[src/rtl/midi_mem_arbiter_pkg.sv]
// Shared definitions for the memory port-A arbiter and the MIDI note ring.
// Ring geometry lives here so every reader of the note ring agrees on it.
package midi_mem_arbiter_pkg;

    localparam int MEM_ADDR_W = 14;
    localparam int MEM_DATA_W = 16;

    localparam logic [MEM_ADDR_W-1:0] MIDI_RING_BASE = 14'h3F00;
    localparam int MIDI_RING_SLOTS = 16;

    localparam int MIDI_FIFO_DEPTH    = 4;
    localparam int STARVE_MAX_DEFAULT = 8;

    // Who owns port A in the cycle after arbitration.
    typedef enum logic [1:0] {
        PA_IDLE = 2'd0,
        PA_CPU  = 2'd1,
        PA_MIDI = 2'd2
    } porta_src_e;

endpackage

[src/rtl/midi_mem_arbiter_fifo.sv]
// Small synchronous FIFO buffering captured MIDI notes ahead of the ring write.
// Head word is presented combinationally so the arbiter can register it on pop.
module midi_note_fifo
    import midi_mem_arbiter_pkg::*;
#(
    parameter int DATA_W = MEM_DATA_W,
    parameter int DEPTH  = MIDI_FIFO_DEPTH,
    localparam int PTR_W = $clog2(DEPTH),
    localparam int CNT_W = $clog2(DEPTH) + 1
) (
    input  logic              i_clk,
    input  logic              i_rst_n,
    input  logic              i_push,
    input  logic [DATA_W-1:0] i_wdata,
    input  logic              i_pop,
    output logic [DATA_W-1:0] o_head,
    output logic [CNT_W-1:0]  o_count,
    output logic              o_full,
    output logic              o_empty
);

    logic [DATA_W-1:0] r_mem [DEPTH];
    logic [PTR_W-1:0]  r_wr_ptr;
    logic [PTR_W-1:0]  r_rd_ptr;
    logic [CNT_W-1:0]  r_count;
    logic              w_do_push;
    logic              w_do_pop;

    assign o_full    = (r_count == CNT_W'(DEPTH));
    assign o_empty   = (r_count == '0);
    assign w_do_push = i_push & ~o_full;
    assign w_do_pop  = i_pop & ~o_empty;

    always_ff @(posedge i_clk) begin
        if (w_do_push) begin
            r_mem[r_wr_ptr] <= i_wdata;
        end
    end

    // DEPTH is a power of two, so the pointers wrap on their own.
    always_ff @(posedge i_clk or negedge i_rst_n) begin
        if (!i_rst_n) begin
            r_wr_ptr <= '0;
            r_rd_ptr <= '0;
            r_count  <= '0;
        end else begin
            if (w_do_push) begin
                r_wr_ptr <= r_wr_ptr + PTR_W'(1);
            end
            if (w_do_pop) begin
                r_rd_ptr <= r_rd_ptr + PTR_W'(1);
            end
            case ({w_do_push, w_do_pop})
                2'b10:   r_count <= r_count + CNT_W'(1);
                2'b01:   r_count <= r_count - CNT_W'(1);
                default: r_count <= r_count;
            endcase
        end
    end

    assign o_head  = r_mem[r_rd_ptr];
    assign o_count = r_count;

endmodule

[src/rtl/midi_mem_arbiter.sv]
// Memory port-A arbiter: CPU has priority, buffered MIDI notes are forced in
// when the FIFO is full or the CPU has held the port for STARVE_MAX grants.
module midi_mem_arbiter
    import midi_mem_arbiter_pkg::*;
#(
    parameter int ADDR_W                 = MEM_ADDR_W,
    parameter int DATA_W                 = MEM_DATA_W,
    parameter int FIFO_DEPTH             = MIDI_FIFO_DEPTH,
    parameter logic [ADDR_W-1:0] MIDI_BASE = MIDI_RING_BASE,
    parameter int MIDI_SLOTS             = MIDI_RING_SLOTS,
    parameter int STARVE_MAX             = STARVE_MAX_DEFAULT,
    localparam int SLOT_W                = $clog2(MIDI_SLOTS),
    localparam int CNT_W                 = $clog2(FIFO_DEPTH) + 1
) (
    input  logic              i_clk,
    input  logic              i_rst_n,

    input  logic              i_cpu_req,
    input  logic              i_cpu_we,
    input  logic [ADDR_W-1:0] i_cpu_addr,
    input  logic [DATA_W-1:0] i_cpu_wdata,
    output logic              o_cpu_grant,
    output logic              o_cpu_rdata_valid,

    input  logic              i_midi_valid,
    input  logic [DATA_W-1:0] i_midi_note,
    output logic              o_midi_ready,

    output logic              o_mem_en,
    output logic              o_mem_we,
    output logic [ADDR_W-1:0] o_mem_addr,
    output logic [DATA_W-1:0] o_mem_wdata,

    output logic [SLOT_W-1:0] o_note_slot,
    output logic              o_note_written,
    output logic [CNT_W-1:0]  o_fifo_count,
    output logic              o_overflow,
    input  logic              i_overflow_clr
);

    localparam int STV_W = $clog2(STARVE_MAX + 1);

    logic              w_fifo_full;
    logic              w_fifo_empty;
    logic [CNT_W-1:0]  w_fifo_count;
    logic [DATA_W-1:0] w_fifo_head;

    logic              w_push;
    logic              w_drop;
    logic              w_starved;
    logic              w_midi_sel;
    logic              w_cpu_go;
    porta_src_e        w_src;

    logic [STV_W-1:0]  r_starve;
    logic [SLOT_W-1:0] r_slot;
    logic              r_ovf;
    logic              r_mem_en;
    logic              r_mem_we;
    logic [ADDR_W-1:0] r_mem_addr;
    logic [DATA_W-1:0] r_mem_wdata;
    logic              r_note_written;
    logic              r_rd_pend;
    logic              r_rdata_valid;

    assign w_push     = i_midi_valid & ~w_fifo_full;
    assign w_drop     = i_midi_valid & w_fifo_full;
    assign w_starved  = (r_starve == STV_W'(STARVE_MAX));
    assign w_midi_sel = ~w_fifo_empty & (~i_cpu_req | w_fifo_full | w_starved);

    // Handshake outputs are held low while reset is asserted.
    assign w_cpu_go   = i_rst_n & i_cpu_req & ~w_midi_sel;

    midi_note_fifo #(
        .DATA_W (DATA_W),
        .DEPTH  (FIFO_DEPTH)
    ) u_note_fifo (
        .i_clk   (i_clk),
        .i_rst_n (i_rst_n),
        .i_push  (w_push),
        .i_wdata (i_midi_note),
        .i_pop   (w_midi_sel),
        .o_head  (w_fifo_head),
        .o_count (w_fifo_count),
        .o_full  (w_fifo_full),
        .o_empty (w_fifo_empty)
    );

    always_comb begin
        w_src = PA_IDLE;
        if (w_midi_sel) begin
            w_src = PA_MIDI;
        end else if (w_cpu_go) begin
            w_src = PA_CPU;
        end
    end

    always_ff @(posedge i_clk or negedge i_rst_n) begin
        if (!i_rst_n) begin
            r_starve <= '0;
        end else if (w_fifo_empty || w_midi_sel) begin
            r_starve <= '0;
        end else if (w_cpu_go && !w_starved) begin
            r_starve <= r_starve + STV_W'(1);
        end
    end

    // A drop in the same cycle as a clear leaves the flag set.
    always_ff @(posedge i_clk or negedge i_rst_n) begin
        if (!i_rst_n) begin
            r_ovf <= 1'b0;
        end else if (w_drop) begin
            r_ovf <= 1'b1;
        end else if (i_overflow_clr) begin
            r_ovf <= 1'b0;
        end
    end

    always_ff @(posedge i_clk or negedge i_rst_n) begin
        if (!i_rst_n) begin
            r_mem_en       <= 1'b0;
            r_mem_we       <= 1'b0;
            r_mem_addr     <= '0;
            r_mem_wdata    <= '0;
            r_note_written <= 1'b0;
            r_slot         <= '0;
            r_rd_pend      <= 1'b0;
            r_rdata_valid  <= 1'b0;
        end else begin
            r_note_written <= 1'b0;
            r_rd_pend      <= 1'b0;
            r_rdata_valid  <= r_rd_pend;
            case (w_src)
                PA_MIDI: begin
                    r_mem_en       <= 1'b1;
                    r_mem_we       <= 1'b1;
                    r_mem_addr     <= MIDI_BASE + ADDR_W'(r_slot);
                    r_mem_wdata    <= w_fifo_head;
                    r_note_written <= 1'b1;
                    r_slot         <= r_slot + SLOT_W'(1);
                end
                PA_CPU: begin
                    r_mem_en    <= 1'b1;
                    r_mem_we    <= i_cpu_we;
                    r_mem_addr  <= i_cpu_addr;
                    r_mem_wdata <= i_cpu_wdata;
                    r_rd_pend   <= ~i_cpu_we;
                end
                default: begin
                    // Address and data hold so the memory pins stay quiet.
                    r_mem_en <= 1'b0;
                    r_mem_we <= 1'b0;
                end
            endcase
        end
    end

    assign o_cpu_grant       = w_cpu_go;
    assign o_cpu_rdata_valid = r_rdata_valid;
    assign o_midi_ready      = i_rst_n & ~w_fifo_full;
    assign o_mem_en          = r_mem_en;
    assign o_mem_we          = r_mem_we;
    assign o_mem_addr        = r_mem_addr;
    assign o_mem_wdata       = r_mem_wdata;
    assign o_note_slot       = r_slot;
    assign o_note_written    = r_note_written;
    assign o_fifo_count      = w_fifo_count;
    assign o_overflow        = r_ovf;

endmodule

[config.mk]
export PLATFORM = ihp-sg13g2
export DESIGN_NAME = midi_mem_arbiter
export DESIGN_NICKNAME = d
export VERILOG_FILES = /design/src/rtl/midi_mem_arbiter_pkg.sv /design/src/rtl/midi_mem_arbiter_fifo.sv /design/src/rtl/midi_mem_arbiter.sv
export SDC_FILE = /design/constraint.sdc
export NUM_CORES = 1
export LEC_CHECK = 0
export ABC_CLOCK_PERIOD_IN_PS = 1800
export BUFFER_PORTS_ARGS = -buffer_cell sg13g2_buf_2
export CORE_MARGIN = 20
export CORE_UTILIZATION = 52
export CTS_BUF_LIST = sg13g2_buf_8
export DETAILED_ROUTE_END_ITERATION = 8
export PLACE_DENSITY = 0.84
export RECOVER_POWER = 100
export SLEW_MARGIN = 25
export SYNTH_ARGS = -nofsm -noshare
export SYNTH_HDL_FRONTEND = slang
export SYNTH_HIERARCHICAL = 1
export SYNTH_SLANG_ARGS = --single-unit
[constraint.sdc]
create_clock -name i_clk -period 1.8 [get_ports i_clk]
set_clock_uncertainty 0.15 [all_clocks]
set_input_delay 0.09 -clock i_clk [delete_from_list [all_inputs] [get_ports i_clk]]
set_output_delay 0.09 -clock i_clk [all_outputs]
set_load 0.01 [all_outputs]
* After elaboration in Yosys (flattened, before gate mapping)
Memory sizes are Yosys's and may differ from the RTL's.
Cells that the tools add are included.
** Operators by class
- Add/subtract/negate cells :: 7
- Reductions and logical operators :: 9
- Equality and inequality tests :: 6
- Bitwise operators :: 15
- Mux-type cells :: 15
** Operator list (number)
- 16-bit one-hot mux with 2 select lines :: 1
- 14-bit one-hot mux with 2 select lines :: 1
- 9-bit by 5-bit adder with 10-bit output, first input constant :: 1
- 4-bit by 1-bit adder with 4-bit output, second input constant :: 2
- 1-bit bitwise AND :: 8
- 1-bit 2-to-1 mux :: 8
- 4-bit 2-to-1 mux :: 2
- 2-bit nonzero test :: 4
- 3-bit one-hot mux with 2 select lines :: 1
- 1-bit inverter :: 5
- 2-bit by 1-bit adder with 2-bit output, second input constant :: 2
- 2-bit by 1-bit == test with 1-bit output, second input constant :: 2
- 2-bit == test, second input constant :: 2
- 4-bit == test, second input constant :: 1
- 3-bit by 1-bit adder with 3-bit output, second input constant :: 1
- 3-bit == test, second input constant :: 1
- 3-bit zero test :: 1
- 3-bit by 1-bit subtractor with 3-bit output, second input constant :: 1
- 2-bit 2-to-1 mux :: 1
- 1-bit OR :: 2
- 1-bit one-hot mux with 2 select lines :: 1
- 2-bit OR reduction :: 1
- 1-bit logical AND :: 1
- 1-bit zero test :: 1
- 1-bit logical OR :: 1
** Word-level totals
- Logic and storage cells :: 66
- Input port bits :: 52
- RAM bits :: 64
- Memories kept :: 1
- Register bits :: 51
** Memories
- u_note_fifo.r_mem :: words 4, bits a word 16, read ports 1, clocked after Yosys merged registers in 0, wr ports 1, RTL line midi_mem_arbiter_fifo.sv:22 : logic [DATA_W-1:0] r_mem [DEPTH];

* Logic depth before layout (Yosys ltp)
Gate-level depths: netlist of the first run.
- Word-level depth :: 11
- Depth in mapped cells :: 14
- Mapped depth without buffers :: 11

* By module
Netlist of the first run, hierarchy kept.
** By module, submodules not included
- midi_note_fifo :: times used 1, cells an instance 202, seq. area each 3478.2 µm², area each 5887.7 µm²
- midi_mem_arbiter :: times used 1, cells an instance 161, seq. area each 2155.5 µm², area each 3597.9 µm²

* Least setup slack after synthesis of the first run
Ideal clock, no wire load.
- Path type :: reg2reg
- Start :: register u_note_fifo.r_count[0], in the netlist u_note_fifo/o_count[0]
- End :: memory u_note_fifo/r_mem[0][10] (netlist name)
- Data arrival time :: 1.455 ns
- Path buffers :: 2
- Slack :: 0.073 ns
- Cell stages (with the launch flop) :: 10
- Cell sequence :: dfrbpq_1 > buf_16 > nor2_2 > nand2_2 > inv_4 > nor2b_1 > inv_1 > nor4_2 > buf_8 > mux2_1
** On the way
- Longest elaborated chain between the ends :: 6
** RTL lines
- start, declared :: RTL line midi_mem_arbiter_fifo.sv:25 : logic [CNT_W-1:0] r_count;
- start signal, assigned :: RTL line midi_mem_arbiter_fifo.sv:54 : 2'b10: r_count <= r_count + CNT_W'(1);
- start signal, assigned :: RTL line midi_mem_arbiter_fifo.sv:55 : 2'b01: r_count <= r_count - CNT_W'(1);
- start signal, assigned :: RTL line midi_mem_arbiter_fifo.sv:56 : default: r_count <= r_count;
- 3-bit == test :: RTL line midi_mem_arbiter_fifo.sv:29 : assign o_full = (r_count == CNT_W'(DEPTH));
- via w_fifo_full :: RTL line midi_mem_arbiter.sv:43 : logic w_fifo_full;
- 1-bit inverter :: RTL line midi_mem_arbiter.sv:66 : assign w_push = i_midi_valid & ~w_fifo_full;
- 1-bit bitwise AND :: RTL line midi_mem_arbiter.sv:66
- via w_push :: RTL line midi_mem_arbiter.sv:48 : logic w_push;
- 1-bit bitwise AND :: RTL line midi_mem_arbiter_fifo.sv:31 : assign w_do_push = i_push & ~o_full;
- 1-bit 2-to-1 mux :: RTL line midi_mem_arbiter_fifo.sv:35 : if (w_do_push) begin
- 1-bit 2-to-1 mux (not written as such) :: RTL line midi_mem_arbiter_fifo.sv:36 : r_mem[r_wr_ptr] <= i_wdata;
- end, declared :: RTL line midi_mem_arbiter_fifo.sv:22
The timed path passes the listed nets, and every way through them passes these cells.

* Final worst setup path of the first run
- Start :: register u_note_fifo.r_count[0], in the netlist u_note_fifo/o_count[0]
- End :: output o_cpu_grant
** On the way
- Longest elaborated chain between the ends :: 6
- Elaborated cells between the ends (all ways) :: 8
** RTL lines
- 3-bit == test :: RTL line midi_mem_arbiter_fifo.sv:29
- via w_fifo_full :: RTL line midi_mem_arbiter.sv:43
- 1-bit OR (2 in series) :: RTL line midi_mem_arbiter.sv:69 : assign w_midi_sel = ~w_fifo_empty & (~i_cpu_req | w_fifo_full | w_starved);
- 1-bit bitwise AND :: RTL line midi_mem_arbiter.sv:69
- via w_midi_sel :: RTL line midi_mem_arbiter.sv:51 : logic w_midi_sel;
- 1-bit inverter :: RTL line midi_mem_arbiter.sv:72 : assign w_cpu_go = i_rst_n & i_cpu_req & ~w_midi_sel;
- 1-bit bitwise AND :: RTL line midi_mem_arbiter.sv:72
- end, declared :: RTL line midi_mem_arbiter.sv:22 : output logic o_cpu_grant,
The timed path passes the listed nets, and every way through them passes these cells.

==> metrics.md, run 1 <==
| Metric | Value |
|---|---|
| Status | complete, but fails checks |
| Failing checks | fanout limit |
| CP most frequent cell | buf_2 |
| Post-DR wirelength/cell | 28.3 µm |
| Vias | ~3.7k |
| Core area | between 15000 and 20000 µm² |
| Final ANT Viol Nets | 0 |
| Post-Syn Instances | ~360 |
| CP Cell Sequence | nor2_2, nand2_2, inv_4, nand2b_1, a21oi_2, or2_1, inv_2, buf_1, buf_2, nor2_1, buf_2 |
| TAP cells | 0 |
| Ant diodes | 0 |
| Min-delay src | r_rd_pend$_DFF_PN0_ |
| Pins over their fanout limit | 1 |
| Post-Route Setup TNS | 0 ns |
| Max incr delay on CP | approximately 0.21 ns |
| Total GRT Usage | 8.24% |
| PD cells | between 800 and 900 nW/µm² |
| FF+latch count, synth | ~120 |
| Hold EP | o_cpu_rdata_valid$_DFF_PN0_ |
| Crit Path Class | reg -> out |
| Routing usage on Metal4 | less than 1% |
| CTS sink cnt | about 120 |
| DPL Wire Length | approximately 13000 µm |
| Hold crit path type | reg -> reg |
| DRT iter0 DRCs | about 160 |
| Commonest non-fill, non-tap cells in the layout | dfrbpq_1 (114), mux2_1 (92), buf_1 (80) |
| Final Critical Period | 1.70 ns |
| Fin. max-slew vios | 0 |
| DIE WIDTH | around 180 µm |
| VDD IR max | between 15 and 20 mV |
| Synth Flop Type | dfrbpq_1 |
| Clock transition at path regs | approximately 0.020 ns |
| Layout cell share with drive strength beyond 1 | between 10% and 20% |
| Arrival @ worst endpoint | between 1 and 1.5 ns |
| Mux cell area share after synthesis | 26.5% |
| Syn avg cell area | ~26 µm² |
| Hold Path Depth | 0 |
| Type of origin of the critical path | flip-flop |
| Overall Power | roughly 11 mW |
| Htree depth | 5 |
| Mapped Area | between 9000 and 10000 µm² |
| Crit path max-delay cell type | dfrbpq_2 |
| Compound-gate portion of the synthesized area | around 1.8% |
| Leakage | 437 nW |
| Ys Warns | 4 |
| CTS buffer count | between 40 and 50 |
| Initial core utilization | 53.2% |
| GP Congestion | roughly 0.54 |
| Final hold vios | 0 |
| Share of synthesized cell area in and, or, nand and nor gates | approximately 7% |
| First-pass GRT wire length | between 20000 and 30000 µm |
| Number of vias per cell | around 5.6 |
| Max FO, Critical Path | 8 |
| Hold WS | ~0.043 ns |
| TritonRoute pass-1 iters | 5 |
| Setup-failing EPs final | 0 |
| Grt Metal2 use | 21.5% |
| Post-layout nets | slightly below 700 |
| Fin cells | around 650 |
| Gr busiest metal | Metal2 |
| XOR/XNOR share of the synthesized area | about 1.7% |
| DRC Markers | 0 |
| Reg2Reg Depth | 8 |
| Worst Tran Pin Value | about 0.30 ns |
| FMAX | about 0.59 GHz |
| RSZ-0062 raised after global routing | false |
| Detailed Route WL | roughly 19000 µm |
| Sequential area share after synthesis | 59.4% |
| Number of antenna violations at the first check in global routing | 0 |
| Clock latency on the worst-skew pair | a little under 0.3 ns |
| Period utilization | 94.5% |
| Placed cells | 541 |
| Die H | approximately 180 µm |
| Buffers on Ports | 95 |
| Die ar. | 30600 µm² |
| Largest net degree at the start of global routing | 17 |
| Required @ worst endpoint | about 1.6 ns |
| Worst r2r src | u_note_fifo/o_count[0]$_DFFE_PN0P_ |
| Max-cap viol count | 0 |
| Grt Metal3 use | 12.4% |
| Area Growth Syn to Fin | 34.5% |
| CTS tree | built |
| Register-to-register setup slack | just under 0.1 ns |
| Slew headroom | roughly 90% |
| Commonest non-fill, non-tap cell in the layout | dfrbpq_1 |
| R2R Path End | u_note_fifo/r_mem[2][15]$_DFFE_PP_ |
| Worst setup EP type | output pin |
| Number of top-level pins | 96 |
| Vias in the first global route | slightly above 4k |
| Yosys cell types | 37 |
| Largest family of logic cells by synthesized area | multiplexers |
| Clock tree buffer depth | 3 |
| Remaining Overflow, GRT | 0 |
| Clock root cell | buf_8 |
| Num rows | 35 |
[metal layers]
metal | wire [µm] | up-vias
Metal4 | 247 | 0
Metal2 | 10400 | 1722
Metal5 | 0 | -
Metal3 | 7910 | 48
Metal1 | - | 1915
[area by class of cell]
class                      count  area (µm²)
sequential                   115        5640
fill                         714        5090
multi-input combinational    220        3480
timing repair buffer         186        1910
clock buffer                  49        1160
tie                           64         464
clock inverter                13        70.8
inverter                       7        45.4
[critical path, delay by kind of cell (launching register included)]
family	cells	cell delay, ns
buffers and inverters	5	0.49
flip-flops	1	0.21
AND/OR/NAND/NOR	5	0.45
AO/OA/AOI/OAI	1	0.04
[state kept, by name, indices dropped and copies added, names as in the netlist, 2 cells and up]
| signal | cells |
|---|---|
| u_note_fifo/r_wr_ptr | 2 |
| o_note_slot | 4 |
| u_note_fifo/r_rd_ptr | 2 |
| o_mem_wdata | 16 |
| u_note_fifo/o_count | 3 |
| o_mem_addr | 14 |
| u_note_fifo/r_mem | 64 |
| r_starve | 4 |
[what timing repair did]
action / CTS / global route
hold endpoints to repair: 101 / 0
setup endpoints to repair: 1 / 1
resized for setup: 1 / 1
pin swaps: 0 / 0
hold buffers: 50 / 0
setup buffers: 0 / 1
[power by group]
group / switching [mW] / internal [mW]
logic: 1.08 / 1.66
registers: 0.467 / 5.08
clock network: 0.922 / 2.01
total: 2.47 / 8.74
[kinds of logic after synthesis]
group	after synthesis
XOR/XNOR	11
AND/OR/NAND/NOR	73
AO/OA/AOI/OAI	16
other	1
buffers and inverters	27
flip-flops	115
multiplexers	120
[cell usage after synthesis (2+ instances only)]
cell type	n	area share, %
nor4_2	2	0.46
nand2_1	27	2.1
mux2_1	92	18
dfrbpq_1	115	59
nand4_1	2	0.23
a21o_1	3	0.40
mux2_2	12	2.5
buf_2	6	0.57
nor2b_1	5	0.48
xnor2_1	6	0.92
nor3_1	6	0.57
buf_1	6	0.46
mux4_1	16	6.4
nand2_2	2	0.23
inv_1	5	0.29
nand3_1	8	0.77
nand2b_1	6	0.57
a21oi_1	7	0.67
xor2_1	5	0.77
nor2_1	8	0.61
buf_8	6	1.5
o21ai_1	3	0.29
[metrics by stage]
stage,cell area [µm²],utilization (%),setup WS (ns)
after global placement,10800,60.6,0.274
after detailed placement,10800,60.6,0.186
final,12800,71.5,0.0987
after CTS,12900,72.0,0.0121
after floorplan,9940,-,0.0731
after global routing,12800,71.5,0.00812
[how the worst max path moves through the flow]
stage                                             from                                 end  slack, ns  cells past startpoint
floorplan           u_note_fifo/o_count[0]$_DFFE_PN0P_  u_note_fifo/r_mem[0][10]$_DFFE_PP_       0.07                      9
global placement    u_note_fifo/o_count[0]$_DFFE_PN0P_  u_note_fifo/r_mem[1][12]$_DFFE_PP_       0.27                      9
detailed placement  u_note_fifo/o_count[0]$_DFFE_PN0P_  u_note_fifo/r_mem[2][15]$_DFFE_PP_       0.19                      8
CTS                 u_note_fifo/o_count[0]$_DFFE_PN0P_                         o_cpu_grant       0.01                     11
global route        u_note_fifo/o_count[0]$_DFFE_PN0P_                         o_cpu_grant      0.008                     11
finish              u_note_fifo/o_count[0]$_DFFE_PN0P_                         o_cpu_grant        0.1                     11
Power figures use the tool's default switching activity.
==> run 2, diff against run 1 <==
--- a/config.mk
+++ b/config.mk
@@ -5,13 +5,15 @@
 export SDC_FILE = /design/constraint.sdc
 export NUM_CORES = 1
 export LEC_CHECK = 0
+export ABC_AREA = 1
 export ABC_CLOCK_PERIOD_IN_PS = 1800
 export BUFFER_PORTS_ARGS = -buffer_cell sg13g2_buf_2
 export CORE_MARGIN = 20
 export CORE_UTILIZATION = 52
 export CTS_BUF_LIST = sg13g2_buf_8
 export DETAILED_ROUTE_END_ITERATION = 8
-export PLACE_DENSITY = 0.84
+export MAX_ROUTING_LAYER = Metal4
+export PLACE_DENSITY = 0.83
 export RECOVER_POWER = 100
 export SLEW_MARGIN = 25
 export SYNTH_ARGS = -nofsm -noshare
==> run 2 against run 1 <==
The run still ends with fanout limit unresolved; maximum frequency is 1.6% higher; worst hold slack worse by 0.028 ns; area after synthesis increased by 6.0%; die area rose by 4.6%; combinational power down 7%; sequential share of layout area is 1.2 points lower; first-iteration DRC count is 66% higher; critical path depth unchanged; setup slack improved by 0.028 ns; synthesized cell count up 63%; non-clock buffer count grew 25; global-route usage is 5.2 points higher; critical endpoint is now o_mem_addr[7]$_DFFE_PN0P_.
==> metrics.md, run 2 <==
| Metric | Value |
|---|---|
| Buffers on Ports | 95 (unchanged) |
| Area Growth Syn to Fin | 30.3% |
| Fin cells | 890 (+36%) |
| Switching Share | 27.1% (+5.1 points) |
| Arrival @ worst endpoint | 1.68 ns (+0.22 ns) |
| Internal power | 7.91 mW (-9.5%) |
| Layout fillers | 869 (+22%) |
| Min-delay src | i_midi_valid |
| FMAX | 0.597 GHz (+1.6%) |
| Max reg flops | 64 (unchanged) |
| Top cell type by total area after synthesis | dfrbpq_1 |
| Period utilization | 93.0% (-1.5 points) |
| Post-synth top cells | nand2_1 (126), dfrbpq_1 (115), o21ai_1 (72) |
| Synth area leaders | dfrbpq_1 (56%), nand2_1 (9.1%), o21ai_1 (6.5%), nand3_1 (5.5%), buf_8 (4.5%) |
| Number of top-level pins | 96 (unchanged) |
| Clock root cell | buf_8 |
| Slew headroom | 89.6% (+1.5 points) |
| TAP cells | 0 (unchanged) |
| Reg2Reg Depth | 11 (+3) |
| Post-DR wirelength/cell | 25.8 µm (-8.8%) |
| Htree depth | 5 (unchanged) |
| Worst setup EP type | flip-flop |
| Vias in the first global route | 5258 (+28%) |
| Type of origin of the critical path | flip-flop |
| Post-synth top area share | 56.0% (-3.4 points) |
| Max FO, Critical Path | 8 (unchanged) |
| Die ar. | 32100 µm² (+4.6%) |
| CTS tree | built |
| Clock tree buffer depth | 3 (unchanged) |
| FF+latch count, synth | 115 (unchanged) |
| Largest net degree at the start of global routing | 17 (unchanged) |
| DPL Wire Length | 15500 µm (+22%) |
| Hold EP | u_note_fifo/r_wr_ptr[0]$_DFFE_PN0P_ |
| Hold crit path type | in -> reg |
| Leakage | 464 nW (+6.2%) |
| Core area | 18900 µm² (+5.8%) |
| PD cells | 828 nW/µm² (-5.7%) |
| Failing checks | fanout limit |
| Synth Flop Type | dfrbpq_1 |
| TritonRoute pass-1 iters | 5 (unchanged) |
| Sequential area share after synthesis | 56.0% (-3.4 points) |
| Worst Tran Pin Value | 0.260 ns (-0.0384 ns) |
| Final Cell Area | 13100 µm² (+2.7%) |
| CTS sink cnt | 115 (unchanged) |
| Ys Warns | 4 (unchanged) |
| GP Congestion | 0.596 (+11%) |
| Post-Syn Instances | 593 (+63%) |
| Remaining Overflow, GRT | 0 (unchanged) |
| Commonest non-fill, non-tap cell in the layout | nand2_1 |
| Setup-failing EPs final | 0 (unchanged) |
| Mapped Area | 10100 µm² (+6.0%) |
| Layout cell share with drive strength beyond 1 | 14.0% (-5.2 points) |
| Commonest non-fill, non-tap cells in the layout | nand2_1 (130), dfrbpq_1 (115), buf_1 (107) |
| Number of vias per cell | 5.77 (+2.3%) |
| Num rows | 36 (+2.9%) |
| Placed cells | 774 (+43%) |
| R2R Path End | o_mem_addr[7]$_DFFE_PN0P_ |
| Clk network pwr share | 27.2% (+1.1 points) |
| Required @ worst endpoint | 1.81 ns (+0.25 ns) |
| CTS buffer count | 49 (unchanged) |
| Fin. max-slew vios | 0 (unchanged) |
| RSZ-0062 raised after global routing | false |
| Area of placed instances | 11100 µm² (+3.0%) |
| Die H | 179 µm (+2.3%) |
| Number of antenna violations at the first check in global routing | 0 (unchanged) |
| Reg with most FFs | u_note_fifo/r_mem |
| Net Switching | 2.94 mW (+19%) |
| Yosys cell types | 29 (-22%) |
| DRC Markers | 0 (unchanged) |
| Total GRT Usage | 13.5% (+5.2 points) |
| Most frequent cell after synthesis | nand2_1 |
| Final worst setup slack | 0.126 ns (+0.0276 ns) |
| Final hold vios | 0 (unchanged) |
| Post-Place Worst Slack | 0.183 ns (-0.00333 ns) |
| Clock transition at path regs | 0.03 ns (about the same) |
| Clock latency on the worst-skew pair | 0.30 ns (about the same) |
| Vias | 5132 (+39%) |
| Post-Route Setup TNS | 0 ns (unchanged) |
| Final ANT Viol Nets | 0 (unchanged) |
| Initial core utilization | 53.3% (+0.11 points) |
| Crit Path Class | reg -> reg |
| Worst Setup SP | u_note_fifo/o_count[0]$_DFFE_PN0P_ |
| First-pass GRT wire length | 35800 µm (+24%) |
| DIE WIDTH | 179 µm (+2.3%) |
| Final Critical Period | 1.67 ns (-0.0276 ns) |
| VDD IR max | 19.7 mV (+28%) |
| Ant diodes | 0 (unchanged) |
| Sequential power share | 49.4% (about the same) |
| Post-layout nets | 931 (+34%) |
| Pins over their fanout limit | 1 (unchanged) |
| Syn avg cell area | 17.0 µm² (-35%) |
| Hold Path Depth | 4 (+4) |
| Register-to-register setup slack | 0.13 ns (+0.03 ns) |
| Detailed Route WL | 23000 µm (+24%) |
| Max-cap viol count | 0 (unchanged) |
| DRT iter0 DRCs | 262 (+66%) |
| Worst r2r src | u_note_fifo/o_count[0]$_DFFE_PN0P_ |
| Status | complete, but fails checks |
| Comb power frac | 23.4% (-1.0 points) |
## run 2: cell count changes after synthesis, sizes merged, moves of 10 or more
cell	change
nand3	+53
mux2	-104
a22oi	+15
nand2	+111
mux4	-16
o21ai	+69
a21oi	+37
nor2	+10
inv	+45
buf	+19
## run 2: final cells by class
class / instances / area [µm²] / area share (%)
tie cells: 64 / 464 / 3.54
repair buffers: 211 / 2100 / 16.0
clock buffers: 49 / 1160 / 8.82
clock inverters: 13 / 70.8 / 0.540
inverters: 52 / 308 / 2.35
multi-input cells: 386 / 3380 / 25.8
flip-flops and latches: 115 / 5630 / 43.0
## run 2: worst max-delay path, stage by stage, from the launching register on
cell	delay (ns)
dfrbpq_1	0.23
nor2_2	0.10
nand2_1	0.07
inv_2	0.06
nor2b_2	0.07
nand2_2	0.06
nand2_2	0.05
buf_2	0.16
buf_1	0.16
buf_1	0.20
nand3_1	0.16
o21ai_1	0.08
## run 2: stage by stage
stage          power [mW]  utilization, %  hold slack (ns)
5_1_grt              11.4            69.4           0.0223
2_1_floorplan        7.14               -         -0.00415
3_5_place_dp         7.84            59.0           0.0348
4_1_cts              10.9            69.9          0.00981
3_3_place_gp         7.69            59.0           0.0351
6_report             10.9            69.4           0.0147
## run 2: cell families (layout without fill, tap and decap cells)
group	after synthesis	in the layout	synth area share, %
AOI/OAI and AO/OA	134	134	12.5
xor gates and xnor gates	7	7	1.01
buffers and inverters	91	325	10.1
DFF	115	115	56.0
other	1	64	0.0722
and+or+nand+nor	245	245	20.3
## run 2: power groups by stage
stage	sequential (mW)	clock, mW	combinational (mW)
6_report	5.36	2.95	2.54
5_1_grt	5.43	3.09	2.84
4_1_cts	5.35	2.94	2.58
3_5_place_dp	5.37	0	2.47
3_3_place_gp	5.32	0	2.37
2_1_floorplan	5.30	0	1.84
## run 2: repair_timing
action | CTS | global route
pin swaps | 0 | 3
setup buffers | 1 | 2
endpoints found under the hold margin | 103 | 0
hold buffers | 51 | 0
gates resized for setup | 0 | 4
setup endpoints to repair | 1 | 24
## run 2: layer usage
layer / up-vias / routed length [µm] / GRT usage (%)
Metal4: 0 / 1080 / 0.529
Metal1: 2567 / - / -
Metal5: - / 0 / -
Metal2: 2395 / 12200 / 25.6
Metal3: 170 / 9720 / 14.1
## run 2: how the worst max path moves through the flow
stage	depth (start not counted)	end	slack [ns]
floorplan	15	u_note_fifo/o_count[2]$_DFFE_PN0P_	0.37
global placement	9	u_note_fifo/r_mem[2][8]$_DFFE_PP_	0.27
detailed placement	10	u_note_fifo/r_mem[3][14]$_DFFE_PP_	0.18
CTS	11	o_cpu_grant	0.02
global route	11	o_cpu_grant	0.02
finish	11	o_mem_addr[7]$_DFFE_PN0P_	0.13
==> run 3, diff against run 2 <==
--- a/config.mk
+++ b/config.mk
@@ -14,7 +14,7 @@
 export DETAILED_ROUTE_END_ITERATION = 8
 export MAX_ROUTING_LAYER = Metal4
 export PLACE_DENSITY = 0.83
-export RECOVER_POWER = 100
+export RECOVER_POWER = 50
 export SLEW_MARGIN = 25
 export SYNTH_ARGS = -nofsm -noshare
 export SYNTH_HDL_FRONTEND = slang
==> run 3 against run 2 <==
The flow still finishes with violations (fanout limit); critical endpoint is now o_cpu_grant; via count grew 0.19%; highest routed layer unchanged; global-route usage is the same; combinational power is essentially flat; routed wire length is essentially flat; maximum frequency grew 0.70%; register-to-register slack is essentially flat; final area grew 0.24%; sequential power is essentially flat.
==> metrics.md, run 3 (synthesis gave the netlist of run 2 again) <==
| Metric | Value |
|---|---|
| DRC Markers | 0 (unchanged) |
| First-pass GRT wire length | 35800 µm (unchanged) |
| CP Buf/Inv Count | 5 (+1) |
| Clock root cell | buf_8 |
| Register-to-register setup slack | 0.14 ns (about the same) |
| Pins over their fanout limit | 1 (unchanged) |
| Num rows | 36 (unchanged) |
| Clock tree buffer depth | 3 (unchanged) |
| Reg2Reg Depth | 11 (unchanged) |
| Vias in the first global route | 5258 (unchanged) |
| Leakage | 464 nW (+0.10%) |
| CP Cell Sequence | nor2_2, nand2_1, inv_2, nor2b_2, nand2_2, nand2_2, buf_1, buf_2, nand2_2, inv_4, buf_2 |
| Period utilization | 92.3% (-0.65 points) |
| TAP cells | 0 (unchanged) |
| Die ar. | 32100 µm² (unchanged) |
| Ant diodes | 0 (unchanged) |
| Final Critical Period | 1.66 ns (-0.0117 ns) |
| Clock latency on the worst-skew pair | 0.30 ns (about the same) |
| Post-Route Setup TNS | 0 ns (unchanged) |
| CTS sink cnt | 115 (unchanged) |
| Commonest non-fill, non-tap cell in the layout | nand2_1 |
| CP most frequent cell | nand2_2 |
| Min-delay src | i_midi_valid |
| RSZ-0062 raised after global routing | false |
| Number of antenna violations at the first check in global routing | 0 (unchanged) |
| Post-layout nets | 931 (unchanged) |
| CTS buffer count | 49 (unchanged) |
| Layout cell share with drive strength beyond 1 | 15.3% (+1.2 points) |
| Required @ worst endpoint | 1.56 ns (-0.25 ns) |
| Setup-failing EPs final | 0 (unchanged) |
| Status | complete, but fails checks |
| Fin. max-slew vios | 0 (unchanged) |
| Commonest non-fill, non-tap cells in the layout | nand2_1 (127), dfrbpq_1 (115), buf_1 (99) |
| Remaining Overflow, GRT | 0 (unchanged) |
| Detailed Route WL | 23000 µm (about the same) |
| Worst setup EP type | output pin |
| Worst Tran Pin Value | 0.266 ns (+0.00569 ns) |
| Stages on worst setup path | 11 (unchanged) |
| Buffers on Ports | 95 (unchanged) |
| FMAX | 0.602 GHz (+0.70%) |
| Final ANT Viol Nets | 0 (unchanged) |
| Placed cells | 774 (unchanged) |
| Cell family with most CP delay | simple AND/OR/NAND/NOR gates |
| Failing checks | fanout limit |
| Max reg flops | 64 (unchanged) |
| Core area | 18900 µm² (unchanged) |
| Final worst setup slack | 0.138 ns (+0.0117 ns) |
| GP Congestion | 0.596 (unchanged) |
| Reg with most FFs | u_note_fifo/r_mem |
| Hold crit path type | in -> reg |
| Max incr delay on CP | 0.21 ns (-0.02 ns) |
| Number of vias per cell | 5.78 (+0.19%) |
| DPL Wire Length | 15500 µm (unchanged) |
| Htree depth | 5 (unchanged) |
| Max FO, Critical Path | 7 (-1) |
| Crit path max-delay cell type | dfrbpq_1 |
| Overall Power | 10.9 mW (+0.25%) |
| DRT iter0 DRCs | 266 (+1.5%) |
| Type of origin of the critical path | flip-flop |
| TritonRoute pass-1 iters | 5 (unchanged) |
| Final hold vios | 0 (unchanged) |
| Crit Path Class | reg -> out |
| Post-Place Worst Slack | 0.183 ns (unchanged) |
| Hold EP | u_note_fifo/r_wr_ptr[0]$_DFFE_PN0P_ |
| Die H | 179 µm (unchanged) |
| Hold Path Depth | 4 (unchanged) |
| Clock transition at path regs | 0.03 ns (about the same) |
| Slew headroom | 89.4% (-0.23 points) |
| Total GRT Usage | 13.5% (unchanged) |
| Max-cap viol count | 0 (unchanged) |
| Arrival @ worst endpoint | 1.42 ns (-0.26 ns) |
| Worst r2r src | u_note_fifo/o_count[0]$_DFFE_PN0P_ |
| Area Growth Syn to Fin | 30.7% |
| VDD IR max | 19.7 mV (about the same) |
| PD cells | 828 nW/µm² (about the same) |
| Initial core utilization | 53.3% (unchanged) |
| Fin cells | 890 (unchanged) |
| Largest net degree at the start of global routing | 17 (unchanged) |
| DIE WIDTH | 179 µm (unchanged) |
| Post-DR wirelength/cell | 25.8 µm (about the same) |
| CTS tree | built |
| R2R Path End | o_mem_addr[7]$_DFFE_PN0P_ |
| Vias | 5142 (+0.19%) |
| Number of top-level pins | 96 (unchanged) |
-- run 3: power by group --
part	internal, mW	switching (mW)
registers	4.92	0.434
clock network	2.01	0.949
logic	0.996	1.57
-- run 3: worst max-delay path by stage --
| stage | from | end | slack [ns] |
|---|---|---|---|
| 3_3_place_gp | u_note_fifo/o_count[0]$_DFFE_PN0P_ | u_note_fifo/r_mem[2][8]$_DFFE_PP_ | 0.27 |
| 3_5_place_dp | u_note_fifo/o_count[0]$_DFFE_PN0P_ | u_note_fifo/r_mem[3][14]$_DFFE_PP_ | 0.18 |
| 4_1_cts | u_note_fifo/o_count[0]$_DFFE_PN0P_ | o_cpu_grant | 0.02 |
| 5_1_grt | u_note_fifo/o_count[0]$_DFFE_PN0P_ | o_cpu_grant | 0.02 |
| 6_report | u_note_fifo/o_count[0]$_DFFE_PN0P_ | o_cpu_grant | 0.14 |
| 2_1_floorplan | u_note_fifo/o_count[0]$_DFFE_PN0P_ | u_note_fifo/o_count[2]$_DFFE_PN0P_ | 0.37 |
-- run 3: stage by stage --
step	hold slack, ns	cell area (µm²)	utilization [%]
detailed placement	0.0348	11100	59.0
global placement	0.0351	11100	59.0
finish	0.0249	13100	69.6
global route	0.0325	13100	69.6
floorplan	-0.00415	10500	-
CTS	0.00981	13200	69.9
-- run 3: timing repair --
item / in CTS / in global routing
pin swaps: 0 / 3
gates resized for setup: 0 / 4
setup endpoints to repair: 1 / 24
hold buffers: 51 / 0
setup buffers: 1 / 2
hold endpoints to repair: 103 / 0
-- run 3: per-layer routing --
layer   share of wire (%)  global-route usage (%)  routed length (µm)
Metal2                 53                    25.6               12200
Metal3                 42                    14.1                9700
Metal4                4.8                   0.529                1100
Metal5                  0                       -                   0
-- run 3: layout make-up --
type                            instances  area, µm²
Timing Repair Buffer                  211       2120
Multi-Input combinational cell        386       3390
Tie cell                               64        464
Fill cell                             860       5740
Clock inverter                         13       70.8
Inverter                               52        308
Sequential cell                       115       5630
Clock buffer                           49       1160
-- run 3: worst min-delay path, cell delays in order --
cell and delay [ns]:
buf_2 0.07, nor2b_1 0.09, nand2_1 0.11, xnor2_1 0.08
